`config.mk`:
```
export PLATFORM = asap7
export DESIGN_NAME = player_anim_sequencer
export DESIGN_NICKNAME = d
export VERILOG_FILES = /design/src/rtl/player_anim_sequencer.sv
export SDC_FILE = /design/constraint.sdc
export NUM_CORES = 1
export LEC_CHECK = 0
export BUFFER_PORTS_ARGS = -buffer_cell BUFx2_ASAP7_75t_R
export CAP_MARGIN = 30
export CORE_UTILIZATION = 40
export CORNER = BC
export CTS_CLUSTER_SIZE = 40
export DETAILED_ROUTE_END_ITERATION = 8
export PLACE_DENSITY_LB_ADDON = 0.12
export SLEW_MARGIN = 30
export SYNTH_ARGS = -nofsm -noshare
export SYNTH_HDL_FRONTEND = slang
export SYNTH_SLANG_ARGS = --single-unit
```
`constraint.sdc`:
```
# times in ps, capacitances in fF
create_clock -name Clk -period 666 [get_ports Clk]
set_input_delay 133.2 -clock Clk [delete_from_list [all_inputs] [get_ports Clk]]
set_output_delay 133.2 -clock Clk [all_outputs]
set_load 0.5 [all_outputs]
```
`src/rtl/player_anim_sequencer.sv`:
```
// Player sprite animation controller: stand/run/jump/dead state machine that
// steps sprite frames on vsync ticks and presents a registered ROM word offset.
module player_anim_sequencer #(
   parameter int unsigned FRAME_WORDS     = 1080,
   parameter int unsigned TICKS_PER_FRAME = 6,
   parameter int unsigned STAND_BASE      = 0,
   parameter int unsigned RUN_BASE        = 1,
   parameter int unsigned RUN_FRAMES      = 6,
   parameter int unsigned JUMP_BASE       = 7,
   parameter int unsigned JUMP_FRAMES     = 4,
   parameter int unsigned DEAD_BASE       = 11,
   parameter int unsigned DEAD_FRAMES     = 3
) (
   input  logic        Clk,
   input  logic        Reset_n,
   input  logic        frameTick,
   input  logic        moveLeft,
   input  logic        moveRight,
   input  logic        jumpReq,
   input  logic        onGround,
   input  logic        hit,
   input  logic        respawn,
   output logic [31:0] animationOffset,
   output logic        playerDirection,
   output logic [1:0]  animState,
   output logic        deathDone
);

   localparam int unsigned MAX_RJ     = (RUN_FRAMES > JUMP_FRAMES) ? RUN_FRAMES : JUMP_FRAMES;
   localparam int unsigned MAX_FRAMES = (MAX_RJ > DEAD_FRAMES) ? MAX_RJ : DEAD_FRAMES;
   localparam int unsigned IDX_W      = (MAX_FRAMES > 1) ? $clog2(MAX_FRAMES) : 1;
   localparam int unsigned TICK_W     = (TICKS_PER_FRAME > 1) ? $clog2(TICKS_PER_FRAME) : 1;

   localparam logic [IDX_W-1:0]  RUN_LAST   = IDX_W'(RUN_FRAMES - 1);
   localparam logic [IDX_W-1:0]  JUMP_LAST  = IDX_W'(JUMP_FRAMES - 1);
   localparam logic [IDX_W-1:0]  DEAD_LAST  = IDX_W'(DEAD_FRAMES - 1);
   localparam logic [TICK_W-1:0] TICK_LAST  = TICK_W'(TICKS_PER_FRAME - 1);
   localparam logic [31:0]       RESET_OFFSET = 32'(STAND_BASE * FRAME_WORDS);

   typedef enum logic [1:0] {
      ST_STAND = 2'd0,
      ST_RUN   = 2'd1,
      ST_JUMP  = 2'd2,
      ST_DEAD  = 2'd3
   } state_t;

   state_t              state, state_n;
   logic [IDX_W-1:0]    frame_idx, frame_idx_n;
   logic [TICK_W-1:0]   tick_cnt, tick_cnt_n;
   logic                direction_n;
   logic                death_done_n;
   logic [31:0]         offset_n;
   logic                one_move;

   function automatic logic [31:0] base_of(input state_t s);
      case (s)
         ST_RUN:  return 32'(RUN_BASE);
         ST_JUMP: return 32'(JUMP_BASE);
         ST_DEAD: return 32'(DEAD_BASE);
         default: return 32'(STAND_BASE);
      endcase
   endfunction

   assign one_move = moveLeft ^ moveRight;

   always_comb begin
      state_n      = state;
      frame_idx_n  = frame_idx;
      tick_cnt_n   = tick_cnt;
      direction_n  = playerDirection;

      // Transition priority: hit, dead/respawn, jump take-off, landing, ground movement
      if (hit && state != ST_DEAD) begin
         state_n = ST_DEAD;
      end else begin
         case (state)
            ST_DEAD: begin
               if (respawn && deathDone) state_n = ST_STAND;
            end
            ST_JUMP: begin
               if (onGround && frame_idx != '0) state_n = one_move ? ST_RUN : ST_STAND;
            end
            default: begin
               if (jumpReq && onGround) state_n = ST_JUMP;
               else                     state_n = one_move ? ST_RUN : ST_STAND;
            end
         endcase
      end

      if (state != ST_DEAD) begin
         if (moveLeft && !moveRight)      direction_n = 1'b1;
         else if (moveRight && !moveLeft) direction_n = 1'b0;
      end

      if (state_n != state) begin
         frame_idx_n = '0;
         tick_cnt_n  = '0;
      end else if (tick_cnt == TICK_LAST) begin
         tick_cnt_n = '0;
         case (state)
            ST_RUN:  frame_idx_n = (frame_idx == RUN_LAST) ? '0 : frame_idx + 1'b1;
            ST_JUMP: frame_idx_n = (frame_idx == JUMP_LAST) ? frame_idx : frame_idx + 1'b1;
            ST_DEAD: frame_idx_n = (frame_idx == DEAD_LAST) ? frame_idx : frame_idx + 1'b1;
            default: frame_idx_n = '0;
         endcase
      end else begin
         tick_cnt_n = tick_cnt + 1'b1;
      end

      offset_n     = (base_of(state_n) + 32'(frame_idx_n)) * 32'(FRAME_WORDS);
      death_done_n = (state_n == ST_DEAD) && (frame_idx_n == DEAD_LAST);
   end

   // Everything, outputs included, moves only on a frame tick so a video frame never sees a partial update
   always_ff @(posedge Clk or negedge Reset_n) begin
      if (!Reset_n) begin
         state           <= ST_STAND;
         frame_idx       <= '0;
         tick_cnt        <= '0;
         animationOffset <= RESET_OFFSET;
         playerDirection <= 1'b0;
         deathDone       <= 1'b0;
      end else if (frameTick) begin
         state           <= state_n;
         frame_idx       <= frame_idx_n;
         tick_cnt        <= tick_cnt_n;
         animationOffset <= offset_n;
         playerDirection <= direction_n;
         deathDone       <= death_done_n;
      end
   end

   assign animState = state;

endmodule

```
==> results of run 1 <==
## synthesized netlist by cell type, drive strengths merged
cell,n,area [um^2]
AND2,7,0.6707
AND3,9,0.8019
AND4,3,0.3208
AND5,3,0.3499
AO21,19,1.662
AO211,1,0.2333
AO221,3,0.4520
AO31,1,0.2333
AO32,2,0.2333
AOI21,9,1.050
AOI211,2,0.3499
AOI22,2,0.2916
AOI221,1,0.2041
BUF,30,2.537
DFFASRHQN,21,7.961
FA,2,0.4082
INV,30,1.545
NAND2,13,1.137
NOR2,10,0.9331
NOR3,1,0.1604
OA21,10,1.021
OA211,2,0.2333
OA31,1,0.2187
OAI21,2,0.2333
OR2,5,0.5249
OR3,12,1.137
OR4,7,0.7582
OR5,2,0.2333
TIEHI,1,0.04374
TIELO,1,0.04374
XNOR2,13,2.114
XOR2,1,0.1604
## registers in the layout (all words and copies together) (netlist names)
name,cells
playerDirection,1
animationOffset,11
tick_cnt,3
frame_idx,3
animState,2
deathDone,1
## final timing paths
check / start / endpoint / slack (ps) / cells after the start
hold reg to reg: animationOffset[7]$_DFFE_PN0P_ / animationOffset[7]$_DFFE_PN0P_ / 39 / 1
hold / removal: animationOffset[7]$_DFFE_PN0P_ / animationOffset[7]$_DFFE_PN0P_ / 39 / 1
setup reg to reg: animState[1]$_DFFE_PN0P_ / animationOffset[7]$_DFFE_PN0P_ / 148 / 17
setup / recovery: onGround / animationOffset[7]$_DFFE_PN0P_ / 136 / 18
max in group asynchronous: Reset_n / animationOffset[10]$_DFFE_PN0P_ / 546 / 1
min in group asynchronous: Reset_n / animationOffset[8]$_DFFE_PN0P_ / 102 / 1
## layout make-up
type                       count  area (um^2)  area share, %
inverter                      30        1.545          4.937
clock buffer                   4       0.2916         0.9315
multi-input combinational    143        16.13          51.51
sequential                    21        7.961          25.43
tie                           41        1.793          5.729
timing repair buffer          25        1.837          5.869
tap                           60        1.750          5.589
## worst reg2reg max path: stages, from the launching register on
cell                     delay (ps)
DFFASRHQNx1_ASAP7_75t_R          70
OR2x6_ASAP7_75t_R                32
AOI21x1_ASAP7_75t_R              17
OR2x2_ASAP7_75t_R                28
INVx5_ASAP7_75t_R                14
AO21x1_ASAP7_75t_R               32
AND2x4_ASAP7_75t_R               24
FAx1_ASAP7_75t_R                 22
XNOR2x1_ASAP7_75t_R              22
XNOR2x2_ASAP7_75t_R              41
INVx6_ASAP7_75t_R                14
FAx1_ASAP7_75t_R                 71
NAND2x1_ASAP7_75t_R              29
OR2x2_ASAP7_75t_R                22
OR3x4_ASAP7_75t_R                16
AND5x1_ASAP7_75t_R               30
NAND2x1_ASAP7_75t_R               8
AOI22x1_ASAP7_75t_R              11
## power groups by stage
stage | Clock, mW | Sequential (mW) | Combinational, mW
final | 0.0240 | 0.0921 | 0.349
after CTS | 0.0242 | 0.0923 | 0.349
after global placement | 0 | 0.0938 | 0.349
after detailed placement | 0 | 0.0937 | 0.347
after global routing | 0.0256 | 0.0937 | 0.362
after floorplan | 0 | 0.0834 | 0.332
## cells by family (layout without fill, tap and decap cells)
family	after synthesis	in the layout	share of synthesized area (%)
DFF	21	21	28.17
buffers and inverters	60	59	14.45
other	2	41	0.3096
and+or+nand+nor	72	72	24.87
xor gates and xnor gates	14	14	8.050
adders and majority gates	2	2	1.445
AOI/OAI and AO/OA	55	55	22.70
## routing by layer
layer	wire (um)	part of all wire [%]	GRT usage [%]	up-vias
M7	0	0	0	-
M6	0	0	0	0
M5	17	3.2	1.729	0
M4	45	8.6	2.069	25
M3	245	47	11.05	131
M2	216	41	13.73	1125
M1	-	-	-	777
## through the flow
step | hold WS [ps] | worst slack [ps] | area [um^2]
6_report | 38.55 | 136.2 | 31.30
5_1_grt | 39.52 | 120.2 | 31.30
4_1_cts | 38.20 | 141.5 | 31.30
3_5_place_dp | 38.35 | 102.5 | 31.01
3_3_place_gp | 38.32 | 105.4 | 31.01
2_1_floorplan | 36.88 | 137.5 | 29.96
==> results.sh, run 1 <==
export IMPL_outcome="complete, no violations"
export IMPL_synth_cell_area_um2=28.26
export IMPL_worst_ep_arrival_time_ps=552
export IMPL_synthToLayoutAreaGrowth_pct=10.78
export IMPL_tritoncts_clock_tree="done"
export IMPL_layout_cells_most_common="BUFx2_ASAP7_75t_R"
export IMPL_power_share_sequential_pct=19.8
export IMPL_floorplan_rows=30
export IMPL_finalClockSkew_ps=3.323
export IMPL_worstSetupEndpointType="register"
export IMPL_setup_violations_final=0
export IMPL_finalHoldViolations=0
export IMPL_detailroute_via_count=2058
export IMPL_clock_tree_htree_level_count=1
export IMPL_initial_core_util_pct=41.68
export IMPL_port_buffers=24
export IMPL_sw_share_pct=44.50
export IMPL_syn_mean_instance_area_um2=0.1250
export IMPL_critical_path_cell_chain="BUFx2, INVx1, OA211x2, AOI211x1, AND3x1, INVx1, AND2x2, FAx1, XNOR2x1, XNOR2x2, INVx6, FAx1, NAND2x1, OR2x2, OR3x4, AND5x1, NAND2x1, AOI22x1"
export IMPL_fmaxAchievable_mhz=1887
export IMPL_synth_seq_area_share_pct=28.17
export IMPL_final_core_util_pct=46.17
export IMPL_number_of_cells_after_detailed_placement=320
export IMPL_transition_at_the_pin_with_the_smallest_max_transition_slack_ps=82.45
export IMPL_floorplan_die_width_um=10.40
export IMPL_placeableCoreArea_um2=67.80
export IMPL_number_of_global_route_vias_before_repair=1844
export IMPL_postSynthCellCount=226
export IMPL_viasPerCell=6.352
export IMPL_total_power_mw=0.4647
export IMPL_post_layout_min_period_ps=529.8
export IMPL_share_of_power_burned_in_the_clock_network_pct=5.2
export IMPL_timing_final_max_slew_violations=0
export IMPL_p_per_area_mw_per_mm2=14840
export IMPL_totalWireLength_um=524
export IMPL_post_dp_hpwl_um=396.7
export IMPL_post_cts_setup_buffer_count=0
export IMPL_path_delay_family="simple AND/OR/NAND/NOR gates"
export IMPL_clk_path_buf_depth=2
export IMPL_leakagePower_nw=17.11
export IMPL_slew_headroom_pct=74.23
export IMPL_synth_seq_cells=21
export IMPL_p_switching_mw=0.2068
export IMPL_rsz0062_at_grt="false"
export IMPL_worst_path_slowest_cell="FAx1_ASAP7_75t_R"
export IMPL_grt_pass1_wl_um=837
export IMPL_power_frac_comb_pct=75.0
export IMPL_die_h_um=10.40
export IMPL_yosysUniqueCellTypes=49
export IMPL_drc=0
export IMPL_worstPathRequired_ps=688
export IMPL_max_vdd_ir_drop_mv=3.277
export IMPL_worstSetupStartpointType="primary input"
export IMPL_wl_per_cell_um=1.617
export IMPL_combined_buffer_and_inverter_count_along_the_critical_path=4
export IMPL_timing_critical_path_fanout_max=10
export IMPL_most_used_cells_in_the_layout_excluding_fill_and_tap_cells="BUFx2_ASAP7_75t_R, INVx1_ASAP7_75t_R, DFFASRHQNx1_ASAP7_75t_R, TIEHIx1_ASAP7_75t_R, TIELOx1_ASAP7_75t_R"
export IMPL_maximum_number_of_pins_on_one_net_before_global_route_repair=23
export IMPL_yosysWarnings=1
export IMPL_cts_root_buf="BUFx2_ASAP7_75t_R"
export IMPL_drt_initial_drc_count=43
export IMPL_max_stage_delay_ps=69
export IMPL_globalRoute_totalOverflow=0
export IMPL_max_cap_viol_count=0
export IMPL_nFillCells=401
export IMPL_hp_class="reg2reg"
export IMPL_track_usage_pct=5.843
export IMPL_die_area_um2=108.2
export IMPL_ant_nets=0
export IMPL_layout_cells_non_filler=324
export IMPL_num_io_pins=45
export IMPL_cts_resizes=0
export IMPL_totalNegativeSetupSlack_ps=0
export IMPL_worst_setup_path_type="in2reg"
export IMPL_final_layout_size_suffix_gt1_share_pct=31.82
export IMPL_worst_skew_pair_late_latency_ps=36
export IMPL_holdBufCountCts=0
export IMPL_gp_congestion=0.5365
export IMPL_tritoncts_num_sinks=21
export IMPL_cts_clk_slew_worst_paths_ps=28
export IMPL_finish_net_count=276
export IMPL_internal_power_mw=0.2579
export IMPL_drtPass1Iterations=2
export IMPL_antenna_cells=0
export IMPL_tritoncts_num_buffers=3
export IMPL_final_min_period_over_clock_period_pct=79.55
Power figures use the tool's default switching activity.
==> inputs of run 2 (changes only) <==
==> constraint.sdc (replaced) <==
# times in ps, capacitances in fF
create_clock -name Clk -period 545 [get_ports Clk]
set_input_delay 109 -clock Clk [delete_from_list [all_inputs] [get_ports Clk]]
set_output_delay 109 -clock Clk [all_outputs]
set_load 0.5 [all_outputs]
==> run 2 against run 1 <==
  * Non-clock buffer count increased by 2
  * Worst setup slack got worse by 83 ps
  * First-iteration DRC count increased by 44%
  * Critical endpoint unchanged
==> results.sh, run 2 (synthesis gave the netlist of run 1 again) <==
export IMPL_drtPass1Iterations=4
export IMPL_initial_core_util_pct=41.68
export IMPL_max_cap_viol_count=0
export IMPL_wl_per_cell_um=1.623
export IMPL_detailroute_via_count=2035
export IMPL_post_dp_hpwl_um=405.2
export IMPL_layout_cells_most_common="BUFx2_ASAP7_75t_R"
export IMPL_cts_root_buf="BUFx2_ASAP7_75t_R"
export IMPL_placeableCoreArea_um2=67.80
export IMPL_final_min_period_over_clock_period_pct=90.19
export IMPL_number_of_flip_flops_under_the_largest_register_name=11
export IMPL_worstSetupEndpointType="register"
export IMPL_die_h_um=10.40
export IMPL_pre_cts_slack_ps=21.32
export IMPL_hold_depth=1
export IMPL_maximum_number_of_pins_on_one_net_before_global_route_repair=23
export IMPL_top_register="animationOffset"
export IMPL_setup_violations_final=0
export IMPL_drc=0
export IMPL_cts_resizes=0
export IMPL_tritoncts_num_sinks=21
export IMPL_finish_net_count=278
export IMPL_power_share_sequential_pct=18.8
export IMPL_slew_headroom_pct=53.70
export IMPL_top_regs="animationOffset: 11 flops, frame_idx: 3 flops, tick_cnt: 3 flops"
export IMPL_holdBufCountCts=0
export IMPL_worst_skew_pair_late_latency_ps=36
export IMPL_floorplan_die_width_um=10.40
export IMPL_track_usage_pct=6.043
export IMPL_timing_final_max_slew_violations=0
export IMPL_timing_critical_path_fanout_max=14
export IMPL_internal_power_mw=0.3318
export IMPL_post_cts_setup_buffer_count=0
export IMPL_most_used_cells_in_the_layout_excluding_fill_and_tap_cells="BUFx2_ASAP7_75t_R, INVx1_ASAP7_75t_R, DFFASRHQNx1_ASAP7_75t_R, TIEHIx1_ASAP7_75t_R, TIELOx1_ASAP7_75t_R"
export IMPL_synthToLayoutAreaGrowth_pct=11.97
export IMPL_tritoncts_clock_tree="done"
export IMPL_viasPerCell=6.242
export IMPL_max_vdd_ir_drop_mv=3.779
export IMPL_final_setup_worst_slack_ps=53.46
export IMPL_hp_class="reg2reg"
export IMPL_share_of_power_burned_in_the_clock_network_pct=6.8
export IMPL_die_area_um2=108.2
export IMPL_totalWireLength_um=529
export IMPL_clk_path_buf_depth=2
export IMPL_power_frac_comb_pct=74.4
export IMPL_drt_initial_drc_count=62
export IMPL_grt_pass1_wl_um=866
export IMPL_tritoncts_num_buffers=3
export IMPL_outcome="complete, no violations"
export IMPL_antenna_cells=0
export IMPL_num_io_pins=45
export IMPL_finalHoldViolations=0
export IMPL_fmaxAchievable_mhz=2034
export IMPL_post_layout_min_period_ps=491.5
export IMPL_p_per_area_mw_per_mm2=18510
export IMPL_p_switching_mw=0.2538
export IMPL_timing_reg2reg_worst_path_depth=15
export IMPL_port_buffers=24
export IMPL_worst_ep_arrival_time_ps=524
export IMPL_sw_share_pct=43.34
export IMPL_finalClockSkew_ps=3.186
export IMPL_worstSetupStartpointType="register"
export IMPL_worstPathRequired_ps=577
export IMPL_totalNegativeSetupSlack_ps=0
export IMPL_clock_tree_htree_level_count=1
export IMPL_worst_setup_path_type="reg2reg"
export IMPL_rsz0062_at_grt="false"
export IMPL_final_layout_size_suffix_gt1_share_pct=32.33
export IMPL_number_of_global_route_vias_before_repair=1889
export IMPL_floorplan_rows=30
export IMPL_cts_clk_slew_worst_paths_ps=31
export IMPL_transition_at_the_pin_with_the_smallest_max_transition_slack_ps=148.2
export IMPL_ant_nets=0
export IMPL_rrSetupSlack_ps=53
export IMPL_nFillCells=384
export IMPL_gp_congestion=0.5518
export IMPL_leakagePower_nw=17.46
export IMPL_globalRoute_totalOverflow=0
==> run 2: cell count changes in the layout (fill, tap and decap cells not counted) <==
cell,delta
BUFx2_ASAP7_75t_R,-1
BUFx12_ASAP7_75t_R,+1
BUFx3_ASAP7_75t_R,+2
==> run 2: worst paths after layout <==
kind	startpoint	end
setup / recovery	animState[0]$_DFFE_PN0P_	animationOffset[7]$_DFFE_PN0P_
hold / removal	animationOffset[7]$_DFFE_PN0P_	animationOffset[7]$_DFFE_PN0P_
setup reg to reg	animState[0]$_DFFE_PN0P_	animationOffset[7]$_DFFE_PN0P_
hold reg to reg	animationOffset[7]$_DFFE_PN0P_	animationOffset[7]$_DFFE_PN0P_
max in group asynchronous	Reset_n	tick_cnt[0]$_DFFE_PN0P_
min in group asynchronous	Reset_n	animationOffset[8]$_DFFE_PN0P_
==> run 2: final cells by class <==
class / instances / area [um^2] / area share, %
Clock buffer: 4 / 0.4520 / 1.429
Tap cell: 60 / 1.750 / 5.530
Multi-Input combinational cell: 143 / 16.13 / 50.97
Inverter: 30 / 1.545 / 4.885
Timing Repair Buffer: 27 / 2.012 / 6.359
Sequential cell: 21 / 7.961 / 25.16
Tie cell: 41 / 1.793 / 5.668
==> run 2: per-stage QoR <==
step                      power (mW)  area, um^2  std cells  utilization (%)  hold WS (ps)
after CTS                     0.5880       31.64        326            46.67         38.40
final                         0.5856       31.64        326            46.67         38.65
after floorplan               0.5079       29.96        265                -         36.88
after detailed placement      0.5471       31.19        322            46.00         38.60
after global placement        0.5501       31.19        322            46.00         38.37
after global routing          0.6096       31.64        326            46.67         39.94
==> run 2: worst max-delay path, stage by stage (launching register included) <==
cell                     delay [ps]
DFFASRHQNx1_ASAP7_75t_R          71
OR2x6_ASAP7_75t_R                29
AOI21x1_ASAP7_75t_R              17
OR2x2_ASAP7_75t_R                28
INVx5_ASAP7_75t_R                14
AOI21x1_ASAP7_75t_R              15
NOR2x1_ASAP7_75t_R               19
AND2x2_ASAP7_75t_R               20
FAx1_ASAP7_75t_R                105
INVx1_ASAP7_75t_R                51
NAND2x1_ASAP7_75t_R              16
OR3x1_ASAP7_75t_R                26
OR3x4_ASAP7_75t_R                33
AND5x1_ASAP7_75t_R               20
NAND2x1_ASAP7_75t_R               9
AOI22x1_ASAP7_75t_R               9
==> run 2: routing by layer <==
metal / track usage (%) / vias to the layer above / wire length, um
M4: 2.143 / 26 / 43
M2: 13.91 / 1122 / 212
M6: 0 / 0 / 0
M7: 0 / - / 0
M3: 11.51 / 106 / 252
M5: 1.998 / 0 / 21
M1: - / 781 / -
==> run 2: power by group through the flow <==
stage | clock network (mW) | registers [mW] | logic, mW
global route | 0.0429 | 0.112 | 0.454
CTS | 0.0414 | 0.110 | 0.436
floorplan | 0 | 0.102 | 0.406
detailed placement | 0 | 0.112 | 0.435
global placement | 0 | 0.112 | 0.438
finish | 0.0401 | 0.110 | 0.436
==> inputs of run 3 (changes only) <==
--- a/config.mk
+++ b/config.mk
@@ -5,12 +5,12 @@
 export SDC_FILE = /design/constraint.sdc
 export NUM_CORES = 1
 export LEC_CHECK = 0
-export BUFFER_PORTS_ARGS = -buffer_cell BUFx2_ASAP7_75t_R
 export CAP_MARGIN = 30
-export CORE_UTILIZATION = 40
+export CORE_UTILIZATION = 25
 export CORNER = BC
 export CTS_CLUSTER_SIZE = 40
 export DETAILED_ROUTE_END_ITERATION = 8
+export DONT_BUFFER_PORTS = 1
 export PLACE_DENSITY_LB_ADDON = 0.12
 export SLEW_MARGIN = 30
 export SYNTH_ARGS = -nofsm -noshare
==> run 3 against run 2 <==
  * Maximum frequency rose by 5.0%
  * Via count fell by 6.0%
  * Critical path depth rose by 2
  * Wire length rose by 13%
  * Die area rose by 47%
  * Core utilization fell by 19 points
  * Sequential share of layout area rose by 0.86 points
  * Sequential cell count did not move
  * First-iteration DRC count rose by 8.1%
  * Global-route usage fell by 1.3 points
  * Clock-buffer cell count did not move
  * Combinational power fell by 3%
  * Critical path type unchanged
  * Critical endpoint unchanged
  * Largest cell class unchanged
==> results.sh, run 3 (synthesis gave the netlist of run 1 again) <==
export IMPL_worst_path_slowest_cell="DFFASRHQNx1_ASAP7_75t_R"
export IMPL_worst_skew_pair_late_latency_ps=37
export IMPL_placeableCoreArea_um2=111.5
export IMPL_timing_critical_path_fanout_max=10
export IMPL_slew_headroom_pct=77.45
export IMPL_worst_setup_path_type="reg2reg"
export IMPL_tritoncts_num_sinks=21
export IMPL_min_to="animationOffset[7]$_DFFE_PN0P_"
export IMPL_synthToLayoutAreaGrowth_pct=8.256
export IMPL_globalRoute_totalOverflow=0
export IMPL_layout_cells_non_filler=322
export IMPL_final_layout_size_suffix_gt1_share_pct=26.23
export IMPL_number_of_cells_after_detailed_placement=318
export IMPL_timing_reg2reg_worst_path_depth=17
export IMPL_critical_path_cell_chain="AND3x1, OA211x2, AO21x1, AOI21x1, NOR2x1, AND2x2, FAx1, XNOR2x1, XNOR2x2, INVx6, FAx1, NAND2x1, OR2x2, OR3x4, AND5x1, NAND2x1, AOI22x1"
export IMPL_finish_net_count=256
export IMPL_cts_root_buf="BUFx2_ASAP7_75t_R"
export IMPL_timing_final_max_slew_violations=0
export IMPL_number_of_global_route_vias_before_repair=1903
export IMPL_clock_tree_htree_level_count=1
export IMPL_finalHoldWorstSlack_ps=39.28
export IMPL_post_dp_hpwl_um=465.6
export IMPL_drt_initial_drc_count=67
export IMPL_maximum_number_of_pins_on_one_net_before_global_route_repair=23
export IMPL_totalWireLength_um=600
export IMPL_max_vdd_ir_drop_mv=3.499
export IMPL_totalNegativeSetupSlack_ps=0
export IMPL_ant_nets=0
export IMPL_final_design_area_no_fill_um2=30.59
export IMPL_post_cts_setup_buffer_count=0
export IMPL_total_power_mw=0.5728
export IMPL_worstSetupStartpointType="register"
export IMPL_max_stage_delay_ps=72
export IMPL_nFillCells=545
export IMPL_antenna_cells=0
export IMPL_tritoncts_num_buffers=3
export IMPL_transition_at_the_pin_with_the_smallest_max_transition_slack_ps=72.17
export IMPL_die_h_um=12.63
export IMPL_floorplan_rows=39
export IMPL_holdBufCountCts=0
export IMPL_initial_core_util_pct=25.35
export IMPL_detailroute_via_count=1912
export IMPL_port_buffers=0
export IMPL_pre_cts_slack_ps=45.92
export IMPL_grt_pass1_wl_um=970
export IMPL_fmaxAchievable_mhz=2137
export IMPL_layout_cells_most_common="INVx1_ASAP7_75t_R"
export IMPL_outcome="complete, no violations"
export IMPL_cts_clk_slew_worst_paths_ps=32
export IMPL_worst_r2r_endpoint="animationOffset[7]$_DFFE_PN0P_"
export IMPL_drc=0
export IMPL_drtPass1Iterations=3
export IMPL_rrSetupSlack_ps=77
export IMPL_max_cap_viol_count=0
export IMPL_die_area_um2=159.5
export IMPL_hold_depth=1
export IMPL_gp_congestion=0.5238
export IMPL_tritoncts_clock_tree="done"
export IMPL_worstPathRequired_ps=570
export IMPL_hp_class="reg2reg"
export IMPL_num_io_pins=45
export IMPL_top_regs="animationOffset: 11 flops, frame_idx: 3 flops, tick_cnt: 3 flops"
export IMPL_finalHoldViolations=0
export IMPL_rsz0062_at_grt="false"
export IMPL_track_usage_pct=4.723
export IMPL_most_used_cells_in_the_layout_excluding_fill_and_tap_cells="INVx1_ASAP7_75t_R, DFFASRHQNx1_ASAP7_75t_R, TIEHIx1_ASAP7_75t_R"
export IMPL_wl_per_cell_um=1.863
export IMPL_setup_violations_final=0
export IMPL_post_layout_min_period_ps=467.9
export IMPL_finalClockSkew_ps=3.446
export IMPL_dpl_instance_area_um2=30.14
export IMPL_viasPerCell=5.938
export IMPL_final_setup_worst_slack_ps=77.06
export IMPL_number_of_flip_flops_under_the_largest_register_name=11
export IMPL_top_register="animationOffset"
export IMPL_worst_r2r_startpoint="frame_idx[0]$_DFFE_PN0P_"
export IMPL_final_min_period_over_clock_period_pct=85.86
export IMPL_leakagePower_nw=16.33
export IMPL_final_core_util_pct=27.45
export IMPL_p_per_area_mw_per_mm2=18720
export IMPL_cts_resizes=0
export IMPL_hold_path_startpoint="animationOffset[7]$_DFFE_PN0P_"
export IMPL_worst_ep_arrival_time_ps=493
export IMPL_clk_path_buf_depth=2
export IMPL_floorplan_die_width_um=12.63
export IMPL_worstSetupEndpointType="register"
==> run 3: changes by cell type in the layout (fill, tap and decap cells not counted), sizes merged <==
cell | before | now
BUF | 31 | 9
==> run 3: worst max-delay path: cells and delay by family, from the launching register on <==
family          cells  cell delay, ps
compound gates      4              72
simple gates        8             165
fa+ha+maj           2              64
buf+inv             1              14
xor+xnor            2              62
flops               1              72
==> run 3: report_power, final <==
part	total, mW	internal, mW	leakage, nW	switching (mW)
Combinational	0.424	0.216	13.6	0.208
Clock	0.0414	0.0200	0.359	0.0213
Sequential	0.108	0.0846	2.40	0.0233
Total	0.573	0.320	16.3	0.252
==> run 3: worst max path at each step <==
stage	to	cells after the start	slack (ps)	from
after floorplan	animationOffset[7]$_DFFE_PN0P_	18	41	respawn
after global placement	animationOffset[7]$_DFFE_PN0P_	17	45	moveLeft
after detailed placement	animationOffset[7]$_DFFE_PN0P_	17	46	moveLeft
after CTS	animationOffset[7]$_DFFE_PN0P_	17	78	frame_idx[0]$_DFFE_PN0P_
after global routing	animationOffset[7]$_DFFE_PN0P_	17	54	frame_idx[0]$_DFFE_PN0P_
final	animationOffset[7]$_DFFE_PN0P_	17	77	frame_idx[0]$_DFFE_PN0P_
==> run 3: layout make-up <==
class                      count  area [um^2]  area share, %
clock buffer                   4       0.4520          1.478
inverter                      30        1.545          5.052
multi-input combinational    143        16.13          52.72
sequential                    21        7.961          26.02
tap                           78        2.274          7.436
tie                           41        1.793          5.863
timing repair buffer           5       0.4374          1.430
==> run 3: per-layer routing <==
| metal | vias to the layer above | GRT usage, % | wire length (um) |
|---|---|---|---|
| M1 | 736 | - | - |
| M2 | 1054 | 10.56 | 247 |
| M3 | 102 | 9.115 | 285 |
| M4 | 20 | 1.875 | 48 |
| M5 | 0 | 1.580 | 19 |
| M6 | 0 | 0 | 0 |
| M7 | - | 0 | 0 |
